File: src/rtl/serial_collect_if.sv
// ============================================================================
// serial_collect_if : serial-in / parallel-out handshake bundle
// Revision: 1.0
// ============================================================================
`default_nettype none

interface serial_collect_if #(
  parameter int N  = 4,
  parameter int CW = 3
);
  logic          clr;
  logic          dir;
  logic          sin;
  logic          sin_valid;
  logic [N-1:0]  word;
  logic          word_valid;
  logic          word_ready;
  logic          busy;
  logic [CW-1:0] count;
  logic          overrun;

  // Source / consumer side: feeds the bit stream and accepts words.
  modport master (
    output clr, dir, sin, sin_valid, word_ready,
    input  word, word_valid, busy, count, overrun
  );

  // Collector side.
  modport slave (
    input  clr, dir, sin, sin_valid, word_ready,
    output word, word_valid, busy, count, overrun
  );
endinterface

`default_nettype wire

File: src/rtl/serial_collect.sv
// ============================================================================
// serial_collect : assembles qualified serial bits into N-bit words (LSB- or
// MSB-first) and presents them on a registered valid/ready output.
// Revision: 1.0
// ============================================================================
`default_nettype none

module serial_collect #(
  parameter int N  = 4,
  parameter int CW = 3
) (
  input  wire              clk,
  input  wire              rst,
  serial_collect_if.slave  bus
);

  localparam logic [CW-1:0] c_last = CW'(N - 1);

  logic [N-1:0]  sreg_q, sreg_d;
  logic [CW-1:0] count_q, count_d;
  logic          ord_q, ord_d;
  logic [N-1:0]  word_q, word_d;
  logic          word_valid_q, word_valid_d;
  logic          overrun_q, overrun_d;

  logic          w_accept;
  logic          w_first;
  logic          w_order;
  logic          w_complete;
  logic          w_consume;
  logic [N-1:0]  w_shifted;

  always_comb begin
    w_accept   = bus.sin_valid & ~bus.clr;
    w_first    = (count_q == '0);
    // Order is taken live from dir on the first bit, then from the latch.
    w_order    = w_first ? bus.dir : ord_q;
    w_shifted  = w_order ? {bus.sin, sreg_q[N-1:1]} : {sreg_q[N-2:0], bus.sin};
    w_complete = w_accept & (count_q == c_last);
    w_consume  = word_valid_q & bus.word_ready;
  end

  always_comb begin
    sreg_d       = sreg_q;
    count_d      = count_q;
    ord_d        = ord_q;
    word_d       = word_q;
    word_valid_d = word_valid_q;
    overrun_d    = overrun_q;

    if (bus.clr) begin
      sreg_d       = '0;
      count_d      = '0;
      word_valid_d = 1'b0;
      overrun_d    = 1'b0;
    end else begin
      if (w_consume) begin
        word_valid_d = 1'b0;
      end
      if (w_accept) begin
        ord_d  = w_order;
        sreg_d = w_shifted;
        if (w_complete) begin
          word_d       = w_shifted;
          word_valid_d = 1'b1;
          count_d      = '0;
          if (word_valid_q && !bus.word_ready) begin
            overrun_d = 1'b1;
          end
        end else begin
          count_d = count_q + CW'(1);
        end
      end
    end
  end

  always_ff @(posedge clk or posedge rst) begin
    if (rst) begin
      sreg_q       <= '0;
      count_q      <= '0;
      ord_q        <= 1'b0;
      word_q       <= '0;
      word_valid_q <= 1'b0;
      overrun_q    <= 1'b0;
    end else begin
      sreg_q       <= sreg_d;
      count_q      <= count_d;
      ord_q        <= ord_d;
      word_q       <= word_d;
      word_valid_q <= word_valid_d;
      overrun_q    <= overrun_d;
    end
  end

  assign bus.word       = word_q;
  assign bus.word_valid = word_valid_q;
  assign bus.count      = count_q;
  assign bus.busy       = (count_q != '0);
  assign bus.overrun    = overrun_q;

endmodule

`default_nettype wire

File: src/flat_wrapper.sv
// flat-port wrapper written by rule: the top's interface ports become plain ports
module serial_collect_flat 
#(
  parameter int N  = 4,
  parameter int CW = 3
)
  (clk, rst, bus_clr, bus_dir, bus_sin, bus_sin_valid, bus_word_ready, bus_word, bus_word_valid, bus_busy, bus_count, bus_overrun);
  serial_collect_if #(.N(N), .CW(CW)) bus_i ();
  input  wire clk;
  input  wire rst;
  input wire logic [$bits(bus_i.clr)-1:0] bus_clr;
  input wire logic [$bits(bus_i.dir)-1:0] bus_dir;
  input wire logic [$bits(bus_i.sin)-1:0] bus_sin;
  input wire logic [$bits(bus_i.sin_valid)-1:0] bus_sin_valid;
  input wire logic [$bits(bus_i.word_ready)-1:0] bus_word_ready;
  output wire logic [$bits(bus_i.word)-1:0] bus_word;
  output wire logic [$bits(bus_i.word_valid)-1:0] bus_word_valid;
  output wire logic [$bits(bus_i.busy)-1:0] bus_busy;
  output wire logic [$bits(bus_i.count)-1:0] bus_count;
  output wire logic [$bits(bus_i.overrun)-1:0] bus_overrun;
  assign bus_i.clr = bus_clr;
  assign bus_i.dir = bus_dir;
  assign bus_i.sin = bus_sin;
  assign bus_i.sin_valid = bus_sin_valid;
  assign bus_i.word_ready = bus_word_ready;
  assign bus_word = bus_i.word;
  assign bus_word_valid = bus_i.word_valid;
  assign bus_busy = bus_i.busy;
  assign bus_count = bus_i.count;
  assign bus_overrun = bus_i.overrun;
  serial_collect #(.N(N), .CW(CW)) u_core (.clk(clk), .rst(rst), .bus(bus_i));
endmodule
File: config.mk
export PLATFORM = asap7
export DESIGN_NAME = serial_collect_flat
export DESIGN_NICKNAME = d
export VERILOG_FILES = /design/src/rtl/serial_collect_if.sv /design/src/rtl/serial_collect.sv /design/src/flat_wrapper.sv
export SDC_FILE = /design/constraint.sdc
export NUM_CORES = 1
export LEC_CHECK = 0
export CAP_MARGIN = 20
export CELL_PAD_IN_SITES_DETAIL_PLACEMENT = 1
export CELL_PAD_IN_SITES_GLOBAL_PLACEMENT = 1
export CORE_MARGIN = 2
export CORE_UTILIZATION = 48
export CORNER = BC
export CTS_CLUSTER_SIZE = 20
export DETAILED_ROUTE_END_ITERATION = 7
export DONT_BUFFER_PORTS = 1
export PLACE_DENSITY = 0.91
export SYNTH_ARGS = -nofsm -noshare
export SYNTH_HDL_FRONTEND = slang
export SYNTH_SLANG_ARGS = --single-unit
export TNS_END_PERCENT = 1
File: constraint.sdc
# times in ps, capacitances in fF
create_clock -name clk -period 230 [get_ports clk]
set_clock_uncertainty 10 [all_clocks]
set_input_delay 34.5 -clock clk [delete_from_list [all_inputs] [get_ports clk]]
set_output_delay 34.5 -clock clk [all_outputs]
set_load 5 [all_outputs]
==> impl_metrics.csv, run 1 <==
group,metric,value,unit
clocking,cts_sinks,14,
synthesis,syn-cell-area,12.0,um2
critical_path,cp_slowest_cell,"DFFASRHQNx1",
critical_path,cp_cell_sequence,"AND3x4, INVx6, OA211x2, OR3x1, OA211x2",
synthesis,synth.distinct_cells,29,
routing,wl_m3,137,um
synthesis,synthSimpleGateAreaFrac,0.237,
clocking,cts_made_buffers,3,
synthesis,synthXorXnorAreaFrac,0.0133,
synthesis,ys_seq_elements,14,
synthesis,synth-adder-area-share,0,
grt,grt_pass1_wl,410,um
sta,period_minus_slack,188,ps
min_path,hp-class,"in -> reg",
routing,vias,834,
sta,rsz0062_at_grt,"false",
floorplan,die_area,81.0,um2
clocking,post_cts_resized,0,
critical_path,required,247,ps
sta,slew-limit-headroom,0.732,
layout,nNetsFinal,113,
power_and_ir_drop,p_leak,6.68,nW
routing,wl_m2,98,um
critical_path,worst_path_most_repeated_cell,"OA211x2",
floorplan,coreArea,22.6,um2
layout,fill_cells,176,
synthesis,avgSynthCellArea,0.137,um2
routing,viasPerCell,6.00,
routing,wl_m4,26,um
clocking,insertion_delay,31,ps
power_and_ir_drop,powerDensity,17400,nW/um2
sta,hold_violations,0,
clocking,ctsLongestPathBuffers,2,
sta,finalSetupViolCount,0,
place,place_area,13.1,um2
grt,grt_pass1_vias,814,
layout,drive_gt1_frac,0.333,
routing,dr.pass1.iters,2,
critical_path,path_class,"reg -> reg",
clocking,cts_setup_buffers,0,
floorplan,die_h,9.00,um
floorplan,die_x,9.00,um
critical_path,crit_arrival,205,ps
layout,mostFrequentLayoutCells,"INVx1 (17), DFFASRHQNx1 (14), TIEHIx1 (14)",
layout,fin_cells,139,
clocking,cts_tree,"done",
routing,wl,273,um
synthesis,synth_warnings,1,
sta,slew_viol_final,0,
sta,tightest_slew,85.7,ps
layout,postLayoutCellArea,13.9,um2
sta,setup-tns-final,0,ps
routing,antenna_left,0,
floorplan,boundaryPins,17,
critical_path,crit_path_max_incr_delay,55,ps
grt,grt_use_total,0.0406,
grt,overflow,0,
power_and_ir_drop,total_power,0.241,mW
place,port_buffers,0,
synthesis,ys_seq_area_frac,0.442,
synthesis,synth_cells,88,
job,max_cap_viol_count,0,
layout,syn2layout_area_growth,15.5,%
floorplan,num_rows,17,
grt,grt_max_degree,15,
sta,period_share,0.815,
clocking,cts.clk_slew.worst_paths,19,ps
routing,drt-initial-drc-count,10,
synthesis,synth_compound_area_frac,0.188,
routing,drc,0,
place,place_hpwl,212,um
synthesis,synth_comb_area_leader,"simple AND/OR/NAND/NOR gates",
clocking,h-tree-depth,1,
floorplan,start_util,0.533,
outcome,status,"finished, final reports clean",
critical_path,worstSetupEndpointType,"flip-flop",
routing,wl_per_cell,1.96,um
sta,hold_slack,3.00,ps
sta,max_freq,5.33,GHz
clocking,clock-root-buffer,"BUFx2",
place,gp_congestion,0.494,
critical_path,worst_setup_path_start_kind,"flip-flop",
layout,final_common_cell,"INVx1",
layout,n_antenna_cell,0,
place,dp.cells,130,
critical_path,path_max_fanout,8,
power_and_ir_drop,vdd_drop_max,6.25,mV
registers in the layout (all words and copies together), names as in the netlist:
name and flops:
u_core.bus.count 3, u_core.bus.overrun 1, u_core.bus.word 4, u_core.bus.word_valid 1, u_core.ord_q 1, u_core.sreg_q 4
cell type report:
type                       count  area, um2  share of cell area
tap                           34      0.991              0.0714
clock buffer                   4      0.394              0.0284
sequential                    14       5.31               0.382
timing repair buffer           5      0.365              0.0263
inverter                      19      0.948              0.0683
tie                           14      0.612              0.0441
multi-input combinational     49       5.26               0.379
worst max-delay path: cells and delay by family, from the launching register on:
kind	cells	cell delay (ps)
AOI/OAI and AO/OA	2	54
buffers and inverters	1	10
and+or+nand+nor	2	53
DFF	1	55
logic make-up (layout without fill, tap and decap cells):
kind of cell | Yosys count | after routing
AOI/OAI and AO/OA | 20 | 20
xor gates and xnor gates | 1 | 1
buffers and inverters | 24 | 28
DFF | 14 | 14
other | 1 | 14
and+or+nand+nor | 28 | 28
metrics by stage:
| stage | worst slack [ps] | utilization |
|---|---|---|
| global placement | 50.1 | 0.582 |
| detailed placement | 48.2 | 0.582 |
| finish | 42.5 | 0.615 |
| global route | 38.6 | 0.615 |
| CTS | 43.7 | 0.609 |
| floorplan | 55.3 | - |
metal layers:
| metal | up-vias | GRT usage | part of all wire |
|---|---|---|---|
| M2 | 469 | 0.0806 | 0.36 |
| M6 | 0 | 0 | 0 |
| M7 | - | 0 | 0 |
| M3 | 43 | 0.0867 | 0.50 |
| M1 | 311 | - | - |
| M5 | 0 | 0.0114 | 0.037 |
| M4 | 11 | 0.0180 | 0.095 |
final timing paths:
kind	start	to	slack, ps	depth (start not counted)
min reg2reg	u_core.bus.word[3]$_DFFE_PP0P_	u_core.bus.word[3]$_DFFE_PP0P_	30	1
min in group asynchronous	rst	u_core.bus.word[3]$_DFFE_PP0P_	9	2
max reg2reg	u_core.bus.count[1]$_DFFE_PP0P_	u_core.sreg_q[2]$_DFFE_PP0P_	42	5
max	u_core.bus.count[1]$_DFFE_PP0P_	u_core.sreg_q[2]$_DFFE_PP0P_	42	5
min	bus_sin_valid	u_core.ord_q$_DFFE_PP0P_	3	2
max in group asynchronous	rst	u_core.ord_q$_DFFE_PP0P_	184	2
repair_timing:
| action | CTS | global route |
|---|---|---|
| setup endpoints to repair | 0 | 0 |
| hold endpoints to repair | 18 | 4 |
| hold buffers | 3 | 2 |
cells in the mapped netlist (all sizes together):
master,instances,area (um2)
OAI21,1,0.117
AND3,2,0.292
OR3,9,0.948
XNOR2,1,0.160
OR5,1,0.117
AOI211,1,0.175
NAND2,8,0.700
AO21,3,0.262
DFFASRHQN,14,5.31
NOR2,1,0.0875
BUF,5,0.452
OA211,8,0.933
OAI22,1,0.146
AOI21,1,0.117
AND4,3,0.321
INV,19,0.948
TIEHI,1,0.0437
AND5,1,0.117
OR2,2,0.175
OA21,5,0.510
AND2,1,0.0875
where the power goes:
part / total [mW] / leakage, nW / internal (mW) / switching (mW)
clock network: 0.0669 / 0.283 / 0.0371 / 0.0298
logic: 0.0797 / 4.87 / 0.0322 / 0.0476
registers: 0.0946 / 1.52 / 0.0836 / 0.0110
No activity file was read; power rests on OpenSTA's default activity.
==> inputs of run 2 (changes only) <==
--- a/config.mk
+++ b/config.mk
@@ -5,6 +5,7 @@
 export SDC_FILE = /design/constraint.sdc
 export NUM_CORES = 1
 export LEC_CHECK = 0
+export ABC_AREA = 1
 export CAP_MARGIN = 20
 export CELL_PAD_IN_SITES_DETAIL_PLACEMENT = 1
 export CELL_PAD_IN_SITES_GLOBAL_PLACEMENT = 1
@@ -14,7 +15,7 @@
 export CTS_CLUSTER_SIZE = 20
 export DETAILED_ROUTE_END_ITERATION = 7
 export DONT_BUFFER_PORTS = 1
-export PLACE_DENSITY = 0.91
+export PLACE_DENSITY = 0.9
 export SYNTH_ARGS = -nofsm -noshare
 export SYNTH_HDL_FRONTEND = slang
 export SYNTH_SLANG_ARGS = --single-unit
==> constraint.sdc (replaced) <==
# times in ps, capacitances in fF
create_clock -name clk -period 175 [get_ports clk]
set_clock_uncertainty 10 [all_clocks]
set_input_delay 26.25 -clock clk [delete_from_list [all_inputs] [get_ports clk]]
set_output_delay 26.25 -clock clk [all_outputs]
set_load 5 [all_outputs]
==> impl_metrics.csv, run 2 <==
group,metric,value,unit
grt,grt_max_degree,15,
sta,period_minus_slack,170,ps
critical_path,path_class,"reg -> reg",
synthesis,synth_warnings,1,
synthesis,avgSynthCellArea,0.145,um2
place,place_hpwl,194,um
floorplan,boundaryPins,17,
routing,vias,822,
job,max_cap_viol_count,0,
synthesis,synth_cells,86,
grt,grt_pass1_vias,797,
synthesis,ys_seq_area_frac,0.427,
floorplan,die_h,9.09,um
floorplan,die_area,82.6,um2
clocking,cts.clk_slew.worst_paths,19,ps
critical_path,path_max_fanout,5,
clocking,insertion_delay,32,ps
min_path,hp-class,"in -> reg",
layout,final_common_cell,"INVx1",
layout,mostFrequentLayoutCells,"INVx1 (16), DFFASRHQNx1 (14), TIEHIx1 (14)",
clocking,clock-root-buffer,"BUFx2",
sta,tightest_slew,85.2,ps
critical_path,reg2reg_slack,5,ps
grt,grt_pass1_wl,397,um
layout,seqCellArea,5.31,um2
routing,dr.pass1.iters,2,
routing,wl,252,um
clocking,ctsLongestPathBuffers,2,
synthesis,syn-cell-area,12.4,um2
routing,drc,0,
grt,overflow,0,
synthesis,synth_ff_type,"DFFASRHQNx1",
routing,wl_m2,84,um
clocking,cts_made_buffers,3,
layout,syn2layout_area_growth,24.9,%
synthesis,synth_most_common_cell,"INVx1",
layout,drive_gt1_frac,0.316,
critical_path,required,183,ps
floorplan,coreArea,24.4,um2
sta,slew_viol_final,0,
clocking,h-tree-depth,1,
sta,finalSetupViolCount,0,
clocking,cts_tree,"done",
place,port_buffers,0,
synthesis,synth_top_area_frac,0.427,
sta,slew-limit-headroom,0.734,
routing,viasPerCell,5.37,
synthesis,yosys.area.top_type,"DFFASRHQNx1",
grt,grt_use_total,0.0401,
critical_path,worst_setup_path_start_kind,"flip-flop",
routing,antenna_left,0,
critical_path,crit_arrival,178,ps
synthesis,yosys-top-cells-area,"DFFASRHQNx1 (43%), OAI21x1 (12%), INVx1 (6.3%)",
sta,rsz0062_at_grt,"false",
power_and_ir_drop,vdd_drop_max,9.72,mV
sta,setup-tns-final,0,ps
layout,final_util,0.636,
routing,wl_per_cell,1.65,um
synthesis,yosys-top-cells-count,"INVx1 (18), DFFASRHQNx1 (14), OAI21x1 (13), NAND2x1 (9), AOI21x1 (6)",
layout,n_antenna_cell,0,
outcome,status,"finished, final reports clean",
routing,wl_m3,135,um
sta,hold_violations,0,
synthesis,synthArstFlopShare,1.00,
sta,period_share,0.971,
synthesis,synth.distinct_cells,20,
sta,max_freq,5.89,GHz
floorplan,die_x,9.09,um
critical_path,worstSetupEndpointType,"flip-flop",
routing,wl_m4,15,um
power_and_ir_drop,p_leak,7.45,nW
power_and_ir_drop,powerDensity,21200,nW/um2
routing,drt-initial-drc-count,14,
floorplan,num_rows,18,
layout,nNetsFinal,125,
synthesis,ys_seq_elements,14,
place,gp_congestion,0.467,
layout,fill_cells,191,
clocking,cts_sinks,14,
layout,multi_input_area,5.93,um2
floorplan,start_util,0.510,
-- run 2: cell count changes after synthesis, sizes merged, moves of 3 or more --
cell   change
OA21       -4
NOR2       +7
AOI21      +5
OAI21     +12
BUF        -4
AND4       -3
OR3        -9
OA211      -8
-- run 2: worst paths after layout --
path | startpoint | end | cells after the start
setup / recovery | u_core.bus.count[1]$_DFFE_PP0P_ | u_core.sreg_q[2]$_DFFE_PP0P_ | 6
hold / removal | bus_sin_valid | u_core.sreg_q[3]$_DFFE_PP0P_ | 3
setup reg to reg | u_core.bus.count[1]$_DFFE_PP0P_ | u_core.sreg_q[2]$_DFFE_PP0P_ | 6
hold reg to reg | u_core.bus.word_valid$_DFF_PP0_ | u_core.bus.overrun$_DFFE_PP0P_ | 2
max in group asynchronous | rst | u_core.sreg_q[2]$_DFFE_PP0P_ | 3
min in group asynchronous | rst | u_core.bus.overrun$_DFFE_PP0P_ | 3
-- run 2: metal layers --
layer | vias up | share of wire | global-route usage
M3 | 38 | 0.54 | 0.0877
M7 | - | 0 | 0
M4 | 16 | 0.060 | 0.0143
M6 | 0 | 0 | 0
M5 | 0 | 0.063 | 0.0212
M1 | 311 | - | -
M2 | 457 | 0.33 | 0.0709
-- run 2: what timing repair did --
| item | CTS | global route |
|---|---|---|
| endpoints found under the hold margin | 20 | 1 |
| setup endpoints to repair | 1 | 1 |
| hold buffers | 7 | 1 |
| cloned | 0 | 0 |
| setup buffers | 2 | 2 |
| resized for setup | 1 | 2 |
| pin swaps | 0 | 1 |
-- run 2: report_power, final --
part	leakage, nW	switching [mW]	internal [mW]
clock network	0.283	0.0400	0.0487
registers	1.50	0.00971	0.105
logic	5.67	0.0834	0.0432
-- run 2: kinds of logic (layout without fill, tap and decap cells) --
logic type,after synthesis,in the layout,synth area share
buffers and inverters,21,39,0.0973
other,1,14,0.00352
flip-flops,14,14,0.427
AO/OA/AOI/OAI,24,24,0.219
AND/OR/NAND/NOR,26,26,0.253
-- run 2: cell type report --
| cell class | count | share of cell area |
|---|---|---|
| Timing Repair Buffer | 15 | 0.0808 |
| Inverter | 20 | 0.0629 |
| Sequential cell | 14 | 0.342 |
| Tie cell | 14 | 0.0394 |
| Tap cell | 36 | 0.0676 |
| Multi-Input combinational cell | 50 | 0.382 |
| Clock buffer | 4 | 0.0254 |
-- run 2: worst max-delay path, cell delays in order, from the launching register on --
cell and delay (ps):
DFFASRHQNx1 52, BUFx3 20, AND2x2 18, AOI21x1 18
OAI21x1 14, NAND2x1 12, OAI21x1 11
-- run 2: stage by stage --
step	setup slack, ps	instances	hold WS (ps)	total power, mW	cell area (um2)
after floorplan	14.2	99	20.2	0.221	13.0
after global placement	12.8	137	21.7	0.230	14.1
after detailed placement	9.18	137	21.5	0.232	14.1
after CTS	2.33	150	0.0710	0.327	15.1
after global routing	0.786	153	0.915	0.342	15.5
final	5.09	153	1.27	0.330	15.5
==> inputs of run 3 (changes only) <==
--- a/config.mk
+++ b/config.mk
@@ -5,7 +5,6 @@
 export SDC_FILE = /design/constraint.sdc
 export NUM_CORES = 1
 export LEC_CHECK = 0
-export ABC_AREA = 1
 export CAP_MARGIN = 20
 export CELL_PAD_IN_SITES_DETAIL_PLACEMENT = 1
 export CELL_PAD_IN_SITES_GLOBAL_PLACEMENT = 1
@@ -15,7 +14,7 @@
 export CTS_CLUSTER_SIZE = 20
 export DETAILED_ROUTE_END_ITERATION = 7
 export DONT_BUFFER_PORTS = 1
-export PLACE_DENSITY = 0.9
+export PLACE_DENSITY = 0.91
 export SYNTH_ARGS = -nofsm -noshare
 export SYNTH_HDL_FRONTEND = slang
 export SYNTH_SLANG_ARGS = --single-unit
==> impl_metrics.csv, run 3 (synthesized netlist as in run 1, its figures left out) <==
group,metric,value,unit
place,port_buffers,0,
clocking,ctsLongestPathBuffers,2,
min_path,hp-class,"in -> async",
critical_path,cp_cell_sequence,"AND3x4, INVx6, OA211x2, OR3x1, OA211x2",
sta,tightest_slew,84.7,ps
sta,rsz0062_at_grt,"true",
power_and_ir_drop,powerDensity,20600,nW/um2
sta,period_minus_slack,175,ps
clocking,cts_sinks,14,
sta,slew_viol_final,0,
routing,drt-initial-drc-count,31,
place,gp_congestion,0.490,
routing,wl_per_cell,1.87,um
layout,final_util,0.641,
routing,wl,275,um
layout,n_antenna_cell,0,
critical_path,required,192,ps
power_and_ir_drop,p_clk_frac,0.206,
critical_path,crit_arrival,192,ps
routing,dr.pass1.iters,2,
grt,use_m3,0.0940,
critical_path,worst_setup_path_start_kind,"flip-flop",
critical_path,path_max_fanout,8,
place,place_hpwl,212,um
layout,final_common_cell,"INVx1",
floorplan,start_util,0.533,
sta,finalSetupViolCount,0,
outcome,status,"finished, final reports clean",
layout,nNetsFinal,122,
power_and_ir_drop,switching_share,0.393,
power_and_ir_drop,internal_power,0.181,mW
power_and_ir_drop,pwr-share-comb,0.381,
critical_path,crit_family,"compound AO/OA/AOI/OAI gates",
layout,syn2layout_area_growth,20.3,%
sta,period_share,0.999,
routing,vias,864,
critical_path,crit_buf_inv,1,
floorplan,die_h,9.00,um
critical_path,worst_path_most_repeated_cell,"OA211x2",
clocking,cts.clk_slew.worst_paths,18,ps
clocking,insertion_delay,31,ps
critical_path,path_class,"reg -> reg",
critical_path,cp_slowest_cell,"DFFASRHQNx1",
job,max_cap_viol_count,0,
floorplan,die_x,9.00,um
critical_path,worstSetupEndpointType,"flip-flop",
grt,grt.m4_usage,0.0205,
critical_path,reg2reg_slack,0.2,ps
routing,viasPerCell,5.88,
grt,overflow,0,
grt,grt_pass1_vias,854,
grt,busiest_layer,"M3",
floorplan,num_rows,17,
layout,mostFrequentLayoutCells,"INVx1 (17), DFFASRHQNx1 (14), TIEHIx1 (14)",
routing,antenna_left,0,
floorplan,boundaryPins,17,
floorplan,die_area,81.0,um2
layout,drive_gt1_frac,0.381,
sta,hold_violations,0,
clocking,cts_made_buffers,3,
sta,slew-limit-headroom,0.735,
power_and_ir_drop,p_switching,0.117,mW
clocking,h-tree-depth,1,
sta,max_freq,5.72,GHz
grt,grt_max_degree,15,
clocking,cts_tree,"done",
critical_path,crit_path_max_incr_delay,49,ps
layout,postLayoutCellArea,14.4,um2
power_and_ir_drop,vdd_drop_max,8.78,mV
routing,drc,0,
clocking,clock-root-buffer,"BUFx2",
grt,grt_pass1_wl,427,um
place,place_area,13.6,um2
power_and_ir_drop,p_leak,7.23,nW
power_and_ir_drop,power_frac_seq,0.413,
floorplan,coreArea,22.6,um2
grt,grtUsagem2,0.0820,
grt,grt_use_total,0.0431,
[run 3: what timing repair did]
action	4_1_cts	5_1_grt
hold endpoints to repair	23	0
gates resized for setup	0	0
endpoints found under the setup margin	0	1
setup buffers	0	0
hold buffers	8	0
[run 3: power by group through the flow]
| stage | logic, mW | registers (mW) | clock network, mW |
|---|---|---|---|
| 2_1_floorplan | 0.104 | 0.122 | 0 |
| 3_3_place_gp | 0.106 | 0.125 | 0 |
| 3_5_place_dp | 0.108 | 0.126 | 0 |
| 4_1_cts | 0.113 | 0.123 | 0.0618 |
| 5_1_grt | 0.118 | 0.124 | 0.0655 |
| 6_report | 0.113 | 0.123 | 0.0612 |
[run 3: worst paths after layout]
path	cells after the start	from	endpoint
worst min-delay path	2	rst	u_core.sreg_q[0]$_DFFE_PP0P_
worst max register to register	5	u_core.bus.count[2]$_DFFE_PP0P_	u_core.sreg_q[1]$_DFFE_PP0P_
worst max-delay path	5	u_core.bus.count[2]$_DFFE_PP0P_	u_core.sreg_q[1]$_DFFE_PP0P_
worst min register to register	1	u_core.bus.word[3]$_DFFE_PP0P_	u_core.bus.word[3]$_DFFE_PP0P_
min in group clk	2	bus_sin_valid	u_core.sreg_q[3]$_DFFE_PP0P_
max in group asynchronous	2	rst	u_core.ord_q$_DFFE_PP0P_
[run 3: through the flow]
step / setup slack [ps] / power, mW / instances / hold slack, ps / setup TNS, ps
after floorplan: 0.309 / 0.226 / 101 / 20.3 / 0
after CTS: 0.493 / 0.298 / 147 / 0.657 / 0
final: 0.212 / 0.298 / 147 / 1.37 / 0
after global routing: -0.541 / 0.307 / 147 / 0.392 / -1.06
after global placement: 8.81 / 0.232 / 136 / 11.2 / 0
after detailed placement: 6.26 / 0.234 / 136 / 11.2 / 0
[run 3: worst reg2reg max path: stages (launching register included)]
cell	delay, ps
DFFASRHQNx1	49
AND3x4	30
INVx6	8
OA211x2	28
OR3x1	21
OA211x2	25
[run 3: per-layer routing]
metal  share of wire  routed length [um]
M2              0.33                  90
M3              0.52                 142
M4              0.12                  32
M5             0.033                   9
M6                 0                   0
M7                 0                   0
[run 3: area by class of cell]
cell class | count | area, um2
sequential | 14 | 5.31
fill | 178 | 8.11
clock buffer | 3 | 0.219
multi-input combinational | 49 | 5.26
inverter | 19 | 0.948
tie | 14 | 0.612
tap | 34 | 0.991
timing repair buffer | 14 | 1.11
